$ cat src/rtl/reconfig_shift_array.sv
// Multi-channel LED pattern engine: per-channel hold/rotate/count modes stepped by a shared
// programmable prescaler, configured one channel at a time over a valid/ready handshake.
module reconfig_shift_array #(
   parameter int unsigned NUM_CH    = 4,
   parameter int unsigned CH_WIDTH  = 4,
   parameter int unsigned DIV_WIDTH = 24,
   parameter int unsigned CH_IDX_W  = 2
) (
   input  logic                         gclk,
   input  logic                         rst,
   input  logic                         run,
   input  logic [DIV_WIDTH-1:0]         div,
   input  logic                         cfg_valid,
   output logic                         cfg_ready,
   input  logic [CH_IDX_W-1:0]          cfg_ch,
   input  logic [1:0]                   cfg_mode,
   output logic [NUM_CH*CH_WIDTH-1:0]   leds,
   output logic                         step
);

   typedef enum logic [0:0] {StIdle, StRun} state_e;

   localparam logic [1:0] ModeHold = 2'b00;
   localparam logic [1:0] ModeRotl = 2'b01;
   localparam logic [1:0] ModeRotr = 2'b10;
   localparam logic [1:0] ModeCnt  = 2'b11;

   state_e                 state_q, state_d;
   logic [DIV_WIDTH-1:0]   presc_q, presc_d;
   logic [DIV_WIDTH-1:0]   div_q, div_d;
   logic [DIV_WIDTH-1:0]   div_eff;
   logic                   load_q;
   logic                   step_q, step_d;
   logic                   ready_q, ready_d;
   logic                   run_en;
   logic                   step_fire;
   logic                   xfer;
   logic [CH_WIDTH-1:0]    val_q [NUM_CH];
   logic [CH_WIDTH-1:0]    val_d [NUM_CH];
   logic [1:0]             mode_q [NUM_CH];
   logic [1:0]             mode_d [NUM_CH];

   // State register
   always_ff @(posedge gclk) begin
      if (!rst) state_q <= StIdle;
      else      state_q <= state_d;
   end

   // Next-state logic
   always_comb begin
      state_d = state_q;
      unique case (state_q)
         StIdle:  if (run)  state_d = StRun;
         StRun:   if (!run) state_d = StIdle;
         default: state_d = StIdle;
      endcase
   end

   // Output decode
   always_comb begin
      run_en = 1'b0;
      unique case (state_q)
         StIdle:  run_en = 1'b0;
         StRun:   run_en = 1'b1;
         default: run_en = 1'b0;
      endcase
   end

   assign div_eff   = (div == '0) ? DIV_WIDTH'(1) : div;
   assign step_fire = run_en && (presc_q == div_q - DIV_WIDTH'(1));
   assign xfer      = cfg_valid && ready_q;

   // div_q only changes at a period boundary so a new divider never truncates a period
   always_comb begin
      presc_d = presc_q;
      div_d   = div_q;
      if (load_q) div_d = div_eff;
      if (run_en) begin
         if (step_fire) begin
            presc_d = '0;
            div_d   = div_eff;
         end else begin
            presc_d = presc_q + DIV_WIDTH'(1);
         end
      end
      step_d  = step_fire;
      ready_d = !xfer;
   end

   // A config seed on the same edge as a step takes priority over that channel's step
   always_comb begin
      for (int c = 0; c < NUM_CH; c++) begin
         val_d[c]  = val_q[c];
         mode_d[c] = mode_q[c];
         if (step_fire) begin
            unique case (mode_q[c])
               ModeHold: val_d[c] = val_q[c];
               ModeRotl: val_d[c] = {val_q[c][CH_WIDTH-2:0], val_q[c][CH_WIDTH-1]};
               ModeRotr: val_d[c] = {val_q[c][0], val_q[c][CH_WIDTH-1:1]};
               ModeCnt:  val_d[c] = val_q[c] + CH_WIDTH'(1);
               default:  val_d[c] = val_q[c];
            endcase
         end
         if (xfer && (cfg_ch == CH_IDX_W'(c))) begin
            mode_d[c] = cfg_mode;
            unique case (cfg_mode)
               ModeHold: val_d[c] = val_q[c];
               ModeRotl: val_d[c] = CH_WIDTH'(1);
               ModeRotr: val_d[c] = CH_WIDTH'(1) << (CH_WIDTH - 1);
               ModeCnt:  val_d[c] = '0;
               default:  val_d[c] = val_q[c];
            endcase
         end
      end
   end

   always_ff @(posedge gclk) begin
      if (!rst) begin
         presc_q <= '0;
         div_q   <= DIV_WIDTH'(1);
         load_q  <= 1'b1;
         step_q  <= 1'b0;
         ready_q <= 1'b1;
         for (int c = 0; c < NUM_CH; c++) begin
            val_q[c]  <= '0;
            mode_q[c] <= ModeHold;
         end
      end else begin
         presc_q <= presc_d;
         div_q   <= div_d;
         load_q  <= 1'b0;
         step_q  <= step_d;
         ready_q <= ready_d;
         for (int c = 0; c < NUM_CH; c++) begin
            val_q[c]  <= val_d[c];
            mode_q[c] <= mode_d[c];
         end
      end
   end

   for (genvar g = 0; g < NUM_CH; g++) begin : gen_leds
      assign leds[g*CH_WIDTH +: CH_WIDTH] = val_q[g];
   end

   assign step      = step_q;
   assign cfg_ready = ready_q;

endmodule

$ cat config.mk
export PLATFORM = ihp-sg13g2
export DESIGN_NAME = reconfig_shift_array
export DESIGN_NICKNAME = d
export VERILOG_FILES = /design/src/rtl/reconfig_shift_array.sv
export SDC_FILE = /design/constraint.sdc
export NUM_CORES = 1
export LEC_CHECK = 0
export ABC_AREA = 1
export BUFFER_PORTS_ARGS = -buffer_cell sg13g2_buf_2
export CAP_MARGIN = 20
export CORE_UTILIZATION = 35
export DETAILED_ROUTE_END_ITERATION = 16
export PLACE_DENSITY = 0.5
export RECOVER_POWER = 25
export SETUP_SLACK_MARGIN = 0.15
export SLEW_MARGIN = 20
export SYNTH_ARGS = -nofsm -noshare
export SYNTH_HDL_FRONTEND = slang
export SYNTH_SLANG_ARGS = --single-unit
$ cat constraint.sdc
create_clock -name gclk -period 3.1 [get_ports gclk]
set_input_delay 0.62 -clock gclk [delete_from_list [all_inputs] [get_ports gclk]]
set_output_delay 0.62 -clock gclk [all_outputs]
set_load 0.03 [all_outputs]
# Word-level counts from Yosys, hierarchy flattened
# Memories as Yosys holds them, arrays and structs flattened.
# Index checks and enable logic that the tools add are counted.
totals:
  inputBits: 32
  ff_bits: 52
  n_memories: 2
  mem_bits_rw: 24
mem_list:
  columns: ["name", "words", "word_bits", "rd", "rd_clocked_by_memory_dff", "write_ports", "line", "rtl"]
  rows:
  - ["val_q", 4, 4, 4, 0, 4, "38", "logic [CH_WIDTH-1:0] val_q [NUM_CH];"]
  - ["mode_q", 4, 2, 4, 0, 4, "40", "logic [1:0] mode_q [NUM_CH];"]
classes:
  bitwise_logic: 9
  n_addsub: 6
  mux: 37
  reduce_logical: 14
  eq_ne: 19
op_table:
  columns: ["operator", "count"]
  rows:
  - ["4-bit case mux with 4 select lines", 8]
  - ["24-bit two-way mux", 5]
  - ["4-bit two-way mux", 12]
  - ["24-bit by 1-bit adder with 24-bit output (second input constant)", 1]
  - ["2-bit == test (second input constant)", 12]
  - ["24-bit == test", 1]
  - ["24-bit logical NOT", 1]
  - ["24-bit by 1-bit subtractor with 24-bit output (second input constant)", 1]
  - ["4-bit by 1-bit adder with 4-bit output (second input constant)", 4]
  - ["2-bit two-way mux", 8]
  - ["2-bit by 1-bit == test with 1-bit output (second input constant)", 6]
  - ["2-bit logical NOT", 6]
  - ["1-bit OR", 8]
  - ["1-bit logical AND", 6]
  - ["1-bit two-way mux", 3]
  - ["1-bit case mux with 2 select lines", 1]
  - ["1-bit logical NOT", 1]
  - ["1-bit inverter", 1]

# Longest topological paths before layout
# Gate-level depths: netlist (run 1).
logic_depth:
  depth_word: 6
  depth_mapped: 26

# Worst setup path after synthesis (run 1)
# OpenSTA, ideal clock, no wires.
synth_timing:
  path_kind: "register -> register"
  startpoint: "reg div_q[0]"
  endpoint: "reg div_q[23]"
  path_stages_with_launch: 22
  required_ns: 2.969
  path_slack_ns: 0.694
  synth_period_minus_slack_ns: 2.406
  arrival_ns: 2.276
  cell_sequence: "dfrbpq_1 -> nor2_2 -> nand4_1 -> nor3_2 -> nand4_1 -> buf_4 -> nor3_2 -> nand4_1 -> nor3_2 -> nand4_1 -> nand2_1 -> nand2_1 -> nand2_1 -> nand3_1 -> nor2_1 -> nand3_1 -> nand2b_2 -> buf_8 -> inv_8 -> buf_8 -> nor2_2 -> nor3_2"
synth_via:
  elab_chain_len: 5
synth_rtl:
  columns: ["item", "line", "rtl"]
  rows:
  - ["start, declared", "30", "logic [DIV_WIDTH-1:0] div_q, div_d;"]
  - ["start signal, assigned", "130", "div_q <= div_d;"]
  - ["24-bit by 1-bit subtractor with 24-bit output", "70", "assign step_fire = run_en && (presc_q == div_q - DIV_WIDTH'(1));"]
  - ["24-bit == test", "70", null]
  - ["1-bit logical AND", "70", null]
  - ["24-bit two-way mux", "79", "if (step_fire) begin"]
  - ["24-bit two-way mux", "78", "if (run_en) begin"]
# Every way passes these cells.
# A chain may end at the register's enable or synchronous reset.

==> results.sh, run 1 <==
export IMPL_status="finished, violations left"
export IMPL_violations="fanout limit"
export IMPL_cts_root_buf="buf_8"
export IMPL_fp_dieH_um=194
export IMPL_num_antenna_cells=0
export IMPL_worstSetupPathType="reg2reg"
export IMPL_peakVddDrop_v=0.00467
export IMPL_rr_worst_depth=22
export IMPL_drv_cap=0
export IMPL_grt_first_pass_wirelength_mm=26.3
export IMPL_path_cells="nor2_2 -> nand4_1 -> nor3_2 -> nand4_1 -> buf_2 -> nor3_2 -> nand4_1 -> nor3_2 -> nand4_1 -> buf_4 -> nor2_2 -> nand3_1 -> nand2_1 -> nor2_1 -> nor2_2 -> nand3_1 -> buf_1 -> nand2_2 -> nand2_2 -> inv_2 -> nor2_1 -> nor2_1"
export IMPL_post_route_period_util_pct=85.3
export IMPL_grt_pass1_vias=4452
export IMPL_crit_buf_inv=4
export IMPL_cts_tree="built"
export IMPL_hold_buffers=0
export IMPL_hold_worst_slack_ns=0.286
export IMPL_fmax_mhz=378
export IMPL_maxSlewViolCount=0
export IMPL_die_x_um=194
export IMPL_core_area_sq_um=24500
export IMPL_cp_end_kind="register"
export IMPL_drtIter0Drc=226
export IMPL_yosysSeqAreaShare_pct=42.2
export IMPL_synthToLayoutAreaGrowth_pct=21.1
export IMPL_finClkSkew_ns=0.00623
export IMPL_die_area_sq_um=37500
export IMPL_ys_types=35
export IMPL_drv_fanout=1
export IMPL_setup_violations=0
export IMPL_row_count=41
export IMPL_p_per_area_nw_per_um2=250
export IMPL_synth_compound_area_share_pct=6.51
export IMPL_globalRouteOverflowTotal=0
export IMPL_grt_max_degree=17
export IMPL_clk_pin_slew_ns=0.03
export IMPL_startpoint_type="register"
export IMPL_syn_inst=649
export IMPL_ioPinCount=50
export IMPL_cpPeakStageDelay_ns=0.22
export IMPL_wl_per_cell_um=19.9
export IMPL_synth_comb_area_leader="simple AND/OR/NAND/NOR gates"
export IMPL_final_cells=818
export IMPL_gp_congestion=0.488
export IMPL_p_leak_nw=906
export IMPL_required_ns=3.27
export IMPL_clock_latency_ns=0.30
export IMPL_p_total_w=0.00268
export IMPL_layout_nets=848
export IMPL_grt_usage_pct=6.11
export IMPL_clkSinkCount=76
export IMPL_wirelength_mm=16.3
export IMPL_hold_depth=1
export IMPL_synth_simple_gate_area_share_pct=39.1
export IMPL_first_pass_iters=4
export IMPL_path_max_fanout=5
export IMPL_critPathArrivalTime_ns=2.82
export IMPL_routed_via_count=4298
export IMPL_syn_area_per_cell_sq_um=13.6
export IMPL_synthXorXnorAreaFrac_pct=4.28
export IMPL_cpMaxStageDelayCell="dfrbpq_1"
export IMPL_finalCriticalPeriod_ns=2.65
export IMPL_antenna_found_initial=0
export IMPL_tightest_slew_ns=0.276
export IMPL_rsz0062_at_grt="false"
export IMPL_ys_ff_latch=76
export IMPL_critPathMostFrequentCell="nand4_1"
export IMPL_netlist_area_sq_um=8820
export IMPL_drc=0
export IMPL_hold_viol_final=0
export IMPL_dp_hpwl_mm=12.9
export IMPL_fill_cells=1572
export IMPL_dp_cells=782
export IMPL_crit_cells=22
export IMPL_portBuffers=49
export IMPL_setup_tns_ns=0
export IMPL_synthMuxAreaShare_pct=0
export IMPL_cp_top_family="simple AND/OR/NAND/NOR gates"
export IMPL_utilization_pct=43.5
export IMPL_htree_levels=4
export IMPL_vias_per_cell=5.25
export IMPL_ant_nets=0
export IMPL_drive_above_1_share_pct=16.9
export IMPL_hold_path_class="reg2reg"
export IMPL_taps=0
export IMPL_clock_path_buffers=2
export IMPL_max_slew_margin_rel_pct=89.0
export IMPL_yosysWarnings=1
export IMPL_start_util_pct=35.9
export IMPL_cts_buffers=17
## metal layers
metal,global-route usage [%],wire length [um],up-vias
Metal1,-,-,2402
Metal2,15.0,8710,1843
Metal3,9.92,7190,53
Metal4,0,344,0
Metal5,0,0,-
## metrics by stage
step / area (sq um) / setup WS, ns
after floorplan: 9370 / 0.694
after global routing: 10700 / 0.146
final: 10700 / 0.455
after detailed placement: 9760 / 0.229
after global placement: 9760 / 0.301
after CTS: 10500 / 0.223
## state kept, by name, indices dropped and copies added, names as in the netlist
register and cells:
step 1, cfg_ready 1, val_q 16, presc_q 24, mode_q 8, load_q 1
state_q 1, div_q 24
## worst paths after layout
kind	from	to	slack [ns]
hold / removal	cfg_ready	cfg_ready	0.29
setup / recovery	div_q[0]	val_q[1][2]	0.45
hold reg to reg	cfg_ready	cfg_ready	0.29
setup reg to reg	div_q[0]	val_q[1][2]	0.45
## area by class of cell
| type | instances | area, sq um | area share [%] |
|---|---|---|---|
| tie cells | 76 | 552 | 5.16 |
| clock buffers | 17 | 749 | 7.01 |
| multi-input cells | 474 | 4440 | 41.5 |
| inverters | 84 | 474 | 4.43 |
| clock inverters | 4 | 21.8 | 0.204 |
| flip-flops and latches | 76 | 3720 | 34.8 |
| repair buffers | 87 | 729 | 6.82 |
## where the power goes
| group | switching [W] | internal [W] |
|---|---|---|
| combinational | 0.000111 | 0.0000676 |
| sequential | 0.0000217 | 0.00136 |
| clock | 0.000334 | 0.000775 |
| total | 0.000468 | 0.00221 |
## cell families (layout without fill, tap and decap cells)
group           Yosys count  in the layout
simple gates            390            390
buf+inv                  98            192
flops                    76             76
compound gates           58             58
xor+xnor                 26             26
other cells               1             76
## cell usage in the layout, fill, tap and decap left out, types with 11 or more instances in the layout
cell type,synthesis,routed
xnor2_1,22,22
inv_1,81,85
tiehi,1,76
nand3_1,47,47
nand2_2,12,13
nor2_2,23,28
a21oi_1,14,14
nor2_1,103,98
nand2_1,113,112
buf_1,6,42
nor2b_1,11,11
buf_16,1,16
o21ai_1,23,23
buf_2,2,42
a22oi_1,16,16
nor3_2,26,28
dfrbpq_1,76,76
nor3_1,35,33
## timing repair
| item | 4_1_cts | 5_1_grt |
|---|---|---|
| setup buffers | 0 | 15 |
| gates resized for setup | 0 | 18 |
| hold endpoints to repair | 0 | 0 |
| endpoints found under the setup margin | 0 | 64 |
## cell usage after synthesis
library cell | count | area, sq um
nand2_1 | 113 | 820
nor2_1 | 103 | 748
inv_1 | 81 | 441
dfrbpq_1 | 76 | 3720
nand3_1 | 47 | 426
nor3_1 | 35 | 318
nor3_2 | 26 | 425
nor2_2 | 23 | 250
o21ai_1 | 23 | 209
xnor2_1 | 22 | 319
a22oi_1 | 16 | 174
a21oi_1 | 14 | 127
nand2_2 | 12 | 131
nor2b_1 | 11 | 99.8
buf_1 | 6 | 43.5
a21o_1 | 4 | 50.8
buf_8 | 4 | 94.3
nand4_1 | 4 | 43.5
nor4_1 | 4 | 43.5
xor2_1 | 4 | 58.1
nor2b_2 | 3 | 38.1
buf_2 | 2 | 18.1
inv_2 | 2 | 14.5
nand2b_1 | 2 | 18.1
nand3b_1 | 2 | 25.4
a221oi_1 | 1 | 14.5
and2_1 | 1 | 9.07
and3_1 | 1 | 12.7
and4_1 | 1 | 14.5
buf_16 | 1 | 45.4
buf_4 | 1 | 14.5
inv_8 | 1 | 18.1
nand2b_2 | 1 | 14.5
or4_1 | 1 | 14.5
tiehi | 1 | 7.26
Power figures use the tool's default switching activity.
==> inputs of run 2 (changes only) <==
--- a/config.mk
+++ b/config.mk
@@ -8,9 +8,12 @@
 export ABC_AREA = 1
 export BUFFER_PORTS_ARGS = -buffer_cell sg13g2_buf_2
 export CAP_MARGIN = 20
+export CELL_PAD_IN_SITES_DETAIL_PLACEMENT = 0
+export CELL_PAD_IN_SITES_GLOBAL_PLACEMENT = 1
 export CORE_UTILIZATION = 35
 export DETAILED_ROUTE_END_ITERATION = 16
-export PLACE_DENSITY = 0.5
+export GPL_TIMING_DRIVEN = 0
+export PLACE_DENSITY = 0.62
 export RECOVER_POWER = 25
 export SETUP_SLACK_MARGIN = 0.15
 export SLEW_MARGIN = 20
==> results.sh, run 2 (same netlist as run 1, synthesis figures left out) <==
export IMPL_first_pass_iters=4
export IMPL_grt_first_pass_wirelength_mm=28.1
export IMPL_cts_tree="built"
export IMPL_peakVddDrop_v=0.00341
export IMPL_ant_nets=0
export IMPL_drv_cap=0
export IMPL_rsz0062_at_grt="true"
export IMPL_p_per_area_nw_per_um2=245
export IMPL_worstReg2RegStart="div_q[1]"
export IMPL_violations="fanout limit"
export IMPL_grt_usage_pct=6.60
export IMPL_taps=0
export IMPL_wl_metal4_um=176
export IMPL_die_area_sq_um=37500
export IMPL_multi_input_area_sq_um=4450
export IMPL_fill_cells=1578
export IMPL_tightest_slew_ns=0.312
export IMPL_wl_metal3_mm=7.29
export IMPL_dp_hpwl_mm=13.7
export IMPL_hold_buffers=0
export IMPL_p_total_w=0.00271
export IMPL_worstSetupPathType="reg2reg"
export IMPL_clock_path_buffers=2
export IMPL_wl_metal2_mm=10.1
export IMPL_gp_congestion=0.487
export IMPL_path_max_fanout=8
export IMPL_antenna_found_initial=0
export IMPL_hold_path_class="reg2reg"
export IMPL_hold_viol_final=0
export IMPL_finClkSkew_ns=0.00670
export IMPL_num_antenna_cells=0
export IMPL_hold_worst_slack_ns=0.291
export IMPL_final_cell_mix="107 x nand2_1, 99 x nor2_1, 85 x inv_1, 76 x tiehi, 74 x dfrbpq_1"
export IMPL_startpoint_type="register"
export IMPL_layout_nets=862
export IMPL_routed_via_count=4406
export IMPL_hold_start="cfg_ready"
export IMPL_cts_root_buf="buf_8"
export IMPL_grt_pass1_vias=4536
export IMPL_grt_max_degree=17
export IMPL_critPathArrivalTime_ns=2.90
export IMPL_largest_registers="div_q (24), presc_q (24), val_q (16)"
export IMPL_hold_depth=1
export IMPL_cts_buffers=17
export IMPL_globalRouteOverflowTotal=0
export IMPL_start_util_pct=35.9
export IMPL_max_slew_margin_rel_pct=87.6
export IMPL_drive_above_1_share_pct=18.1
export IMPL_maxSlewViolCount=0
export IMPL_final_cells=832
export IMPL_status="finished, violations left"
export IMPL_cpPeakStageDelay_ns=0.19
export IMPL_post_route_period_util_pct=88.2
export IMPL_final_seq_area_sq_um=3730
export IMPL_clock_latency_ns=0.30
export IMPL_required_ns=3.27
export IMPL_dp_cells=787
export IMPL_cpMaxStageDelayCell="dfrbpq_2"
export IMPL_top_layer_used="Metal4"
export IMPL_clkSinkCount=76
export IMPL_ioPinCount=50
export IMPL_fmax_mhz=366
export IMPL_rr_worst_depth=26
export IMPL_fp_dieH_um=194
export IMPL_drc=0
export IMPL_p_leak_nw=886
export IMPL_row_count=41
export IMPL_wl_per_cell_um=21.1
export IMPL_cp_top_family="simple AND/OR/NAND/NOR gates"
export IMPL_portBuffers=48
export IMPL_drv_fanout=1
export IMPL_r2r_slack_ns=0.37
export IMPL_setup_violations=0
export IMPL_vias_per_cell=5.30
export IMPL_drtIter0Drc=242
export IMPL_final_common_cell="nand2_1"
export IMPL_r2r_end="div_q[23]"
export IMPL_htree_levels=4
export IMPL_crit_buf_inv=7
export IMPL_clk_pin_slew_ns=0.03
export IMPL_die_x_um=194
export IMPL_holdPathEnd="cfg_ready"
export IMPL_synthToLayoutAreaGrowth_pct=25.2
export IMPL_wirelength_mm=17.6
export IMPL_finalCriticalPeriod_ns=2.73
export IMPL_core_area_sq_um=24500
export IMPL_cp_end_kind="register"
==> run 2: changes by cell type in the layout (fill, tap and decap cells not counted), sizes merged <==
cell	delta
buf	+14
==> run 2: final cells by class <==
class                      count  share of cell area (%)
multi-input combinational    474                    40.3
tie                           76                    4.99
sequential                    76                    33.7
inverter                      84                    4.29
clock inverter                 4                   0.197
buffer                        14                    2.20
timing repair buffer          87                    7.50
clock buffer                  17                    6.78
==> run 2: what timing repair did <==
action                     CTS  global route
gates resized for setup      5            28
setup endpoints to repair   51            61
pin swaps                    3            18
setup buffers                4            20
==> run 2: where the power goes <==
group	switching, W	internal [W]
sequential	0.0000213	0.00137
clock	0.000338	0.000776
combinational	0.000120	0.0000845
==> run 2: worst max path at each step <==
stage | startpoint | endpoint | slack, ns | cells past startpoint
finish | div_q[1] | div_q[23] | 0.37 | 26
global route | div_q[0] | val_q[3][1] | 0.06 | 25
CTS | div_q[0] | div_q[23] | 0.13 | 24
detailed placement | div_q[0] | div_q[23] | -0.27 | 22
global placement | div_q[0] | div_q[23] | 0.01 | 21
floorplan | div_q[0] | div_q[23] | 0.69 | 21
==> run 2: worst reg2reg max path, delay by kind of cell (launching register included) <==
family                 cells  stage delay, ns
DFF                        1            0.19
buffers and inverters      7            0.60
and+or+nand+nor           19            1.82
==> run 2: layer usage <==
metal | up-vias | GRT usage [%]
Metal1 | 2437 | -
Metal2 | 1926 | 16.9
Metal3 | 43 | 10.2
Metal4 | 0 | 0
Metal5 | - | 0
==> run 2: per-stage QoR <==
step | utilization [%] | worst slack (ns) | setup TNS [ns] | cell area, sq um
floorplan | - | 0.694 | 0 | 9370
global placement | 39.9 | 0.0108 | 0 | 9800
detailed placement | 40.4 | -0.272 | -4.54 | 9910
CTS | 43.7 | 0.131 | 0 | 10700
global route | 45.0 | 0.0616 | 0 | 11000
finish | 45.0 | 0.366 | 0 | 11000
==> inputs of run 3 (changes only) <==
--- a/config.mk
+++ b/config.mk
@@ -5,7 +5,7 @@
 export SDC_FILE = /design/constraint.sdc
 export NUM_CORES = 1
 export LEC_CHECK = 0
-export ABC_AREA = 1
+export ABC_AREA = 0
 export BUFFER_PORTS_ARGS = -buffer_cell sg13g2_buf_2
 export CAP_MARGIN = 20
 export CELL_PAD_IN_SITES_DETAIL_PLACEMENT = 0
@@ -13,7 +13,7 @@
 export CORE_UTILIZATION = 35
 export DETAILED_ROUTE_END_ITERATION = 16
 export GPL_TIMING_DRIVEN = 0
-export PLACE_DENSITY = 0.62
+export PLACE_DENSITY = 0.61
 export RECOVER_POWER = 25
 export SETUP_SLACK_MARGIN = 0.15
 export SLEW_MARGIN = 20
==> results.sh, run 3 <==
export IMPL_status="finished, violations left"
export IMPL_violations="fanout limit"
export IMPL_gp_congestion=0.482
export IMPL_cts_buffers=17
export IMPL_use_metal2_pct=18.0
export IMPL_p_per_area_nw_per_um2=238
export IMPL_maxSlewViolCount=0
export IMPL_rsz0062_at_grt="false"
export IMPL_synth_top_area_share_pct=38.1
export IMPL_fp_dieH_um=202
export IMPL_startpoint_type="register"
export IMPL_cpMaxStageDelayCell="dfrbpq_1"
export IMPL_num_antenna_cells=0
export IMPL_grt_usage_pct=6.78
export IMPL_clkSinkCount=76
export IMPL_netlist_area_sq_um=9760
export IMPL_cp_end_kind="register"
export IMPL_dp_cells=803
export IMPL_cts_tree="built"
export IMPL_grt_first_pass_wirelength_mm=31.6
export IMPL_finalCriticalPeriod_ns=2.47
export IMPL_cp_top_family="simple AND/OR/NAND/NOR gates"
export IMPL_drtIter0Drc=383
export IMPL_crit_start="div_q[1]"
export IMPL_largest_registers="div_q (24), presc_q (24), val_q (16)"
export IMPL_clock_latency_ns=0.30
export IMPL_hold_worst_slack_ns=0.321
export IMPL_syn_area_per_cell_sq_um=14.8
export IMPL_die_area_sq_um=40800
export IMPL_layout_nets=854
export IMPL_grt_pass1_vias=4874
export IMPL_hold_start="cfg_ready"
export IMPL_yosys_top_cells_count="76 x dfrbpq_1, 62 x nor2_1, 56 x and2_1"
export IMPL_yosysSeqAreaShare_pct=38.1
export IMPL_hold_buffers=0
export IMPL_wl_metal2_mm=11.6
export IMPL_synth_area_leaders="dfrbpq_1 38%, mux2_1 8.2%, and2_1 5.2%"
export IMPL_final_cell_mix="84 x buf_1, 76 x dfrbpq_1, 76 x tiehi, 62 x nor2_1, 56 x and2_1"
export IMPL_ant_nets=0
export IMPL_ys_types=34
export IMPL_critPathArrivalTime_ns=2.65
export IMPL_dp_hpwl_mm=15.9
export IMPL_path_max_fanout=8
export IMPL_syn_inst=658
export IMPL_clk_pin_slew_ns=0.03
export IMPL_synthToLayoutAreaGrowth_pct=19.2
export IMPL_row_count=43
export IMPL_grtUsagemetal3_pct=9.74
export IMPL_start_util_pct=36.1
export IMPL_worstSetupPathType="reg2reg"
export IMPL_metal4_usage_pct=0.357
export IMPL_globalRouteOverflowTotal=0
export IMPL_hold_path_class="reg2reg"
export IMPL_yosysTopAreaCell="dfrbpq_1"
export IMPL_critPathMostFrequentCell="buf_4"
export IMPL_wl_metal4_um=563
export IMPL_required_ns=3.28
export IMPL_cts_resized=0
export IMPL_max_slew_margin_rel_pct=80.1
export IMPL_yosysWarnings=1
export IMPL_drv_fanout=1
export IMPL_grt_max_degree=17
export IMPL_htree_levels=4
export IMPL_fmax_mhz=404
export IMPL_setup_tns_ns=0
export IMPL_path_cells="or3_1 -> buf_2 -> or3_1 -> buf_4 -> buf_1 -> nor3_1 -> xnor2_1 -> or4_1 -> or4_1 -> buf_4 -> buf_4 -> buf_1 -> nor2_1 -> mux2_1"
export IMPL_rr_worst_depth=14
export IMPL_routed_via_count=4836
export IMPL_die_x_um=202
export IMPL_p_leak_nw=1020
export IMPL_ys_ff_latch=76
export IMPL_ioPinCount=50
export IMPL_fill_cells=1690
export IMPL_synth_most_common_cell="dfrbpq_1"
export IMPL_drc=0
export IMPL_setup_violations=0
export IMPL_peakVddDrop_v=0.00538
export IMPL_tightest_slew_ns=0.500
export IMPL_final_common_cell="buf_1"
export IMPL_cts_root_buf="buf_8"
export IMPL_cpPeakStageDelay_ns=0.22
export IMPL_wirelength_mm=20.1
export IMPL_top_usage_layer="Metal2"
export IMPL_antenna_found_initial=0
export IMPL_final_cells=824
export IMPL_vias_per_cell=5.87
export IMPL_crit_buf_inv=6
export IMPL_worstReg2RegStart="div_q[1]"
export IMPL_drive_above_1_share_pct=7.89
export IMPL_hold_depth=1
export IMPL_yosys_most_used_dff="dfrbpq_1"
export IMPL_postCtsSetupBuffers=0
export IMPL_wl_metal3_mm=7.92
export IMPL_r2r_end="val_q[1][1]"
export IMPL_finClkSkew_ns=0.0114
export IMPL_first_pass_iters=4
export IMPL_holdPathEnd="cfg_ready"
export IMPL_clock_path_buffers=2
export IMPL_taps=0
export IMPL_hold_viol_final=0
export IMPL_post_route_period_util_pct=79.8
export IMPL_r2r_slack_ns=0.63
export IMPL_portBuffers=45
export IMPL_core_area_sq_um=27100
export IMPL_drv_cap=0
export IMPL_wl_per_cell_um=24.4
[run 3: kinds of logic (layout without fill, tap and decap cells)]
family | count (synthesis) | count (layout) | synth area share [%]
AND/OR/NAND/NOR | 331 | 331 | 31.7
AO/OA/AOI/OAI | 75 | 75 | 7.58
flip-flops | 76 | 76 | 38.1
XOR/XNOR | 47 | 47 | 6.99
buffers and inverters | 84 | 175 | 7.34
multiplexers | 44 | 44 | 8.18
other | 1 | 76 | 0.0743
[run 3: how the worst max path moves through the flow]
stage                       end  slack, ns  depth (start not counted)
floorplan           val_q[1][2]       1.19                         12
global placement    val_q[1][1]       0.91                         10
detailed placement     div_q[5]       0.64                         15
CTS                    div_q[5]       0.61                         15
global route          div_q[14]       0.45                         15
finish              val_q[1][1]       0.63                         14
[run 3: area by class of cell]
cell class,count,area [sq um],area share [%]
inverter,26,142,1.22
multi-input combinational,497,5320,45.7
tie,76,552,4.74
clock inverter,4,21.8,0.187
timing repair buffer,70,562,4.83
sequential,76,3720,32.0
clock buffer,17,749,6.44
buffer,58,575,4.94
[run 3: layer usage]
metal / share of wire (%) / up-vias
Metal1: - / 2566
Metal2: 58 / 2173
Metal3: 39 / 97
Metal4: 2.8 / 0
Metal5: 0 / -
[run 3: power by group]
group / switching (W) / internal [W] / total [W]
combinational: 0.000148 / 0.000111 / 0.000258
clock: 0.000342 / 0.000776 / 0.00112
sequential: 0.0000216 / 0.00137 / 0.00139
[run 3: per-stage QoR]
step                      power [W]  utilization [%]  cell area (sq um)  setup slack [ns]
final                       0.00277             43.0              11600             0.627
after floorplan             0.00158                -              10300              1.19
after global placement      0.00165             39.6              10700             0.914
after CTS                   0.00280             43.1              11700             0.606
after detailed placement    0.00166             40.3              10900             0.636
after global routing        0.00287             43.0              11600             0.447
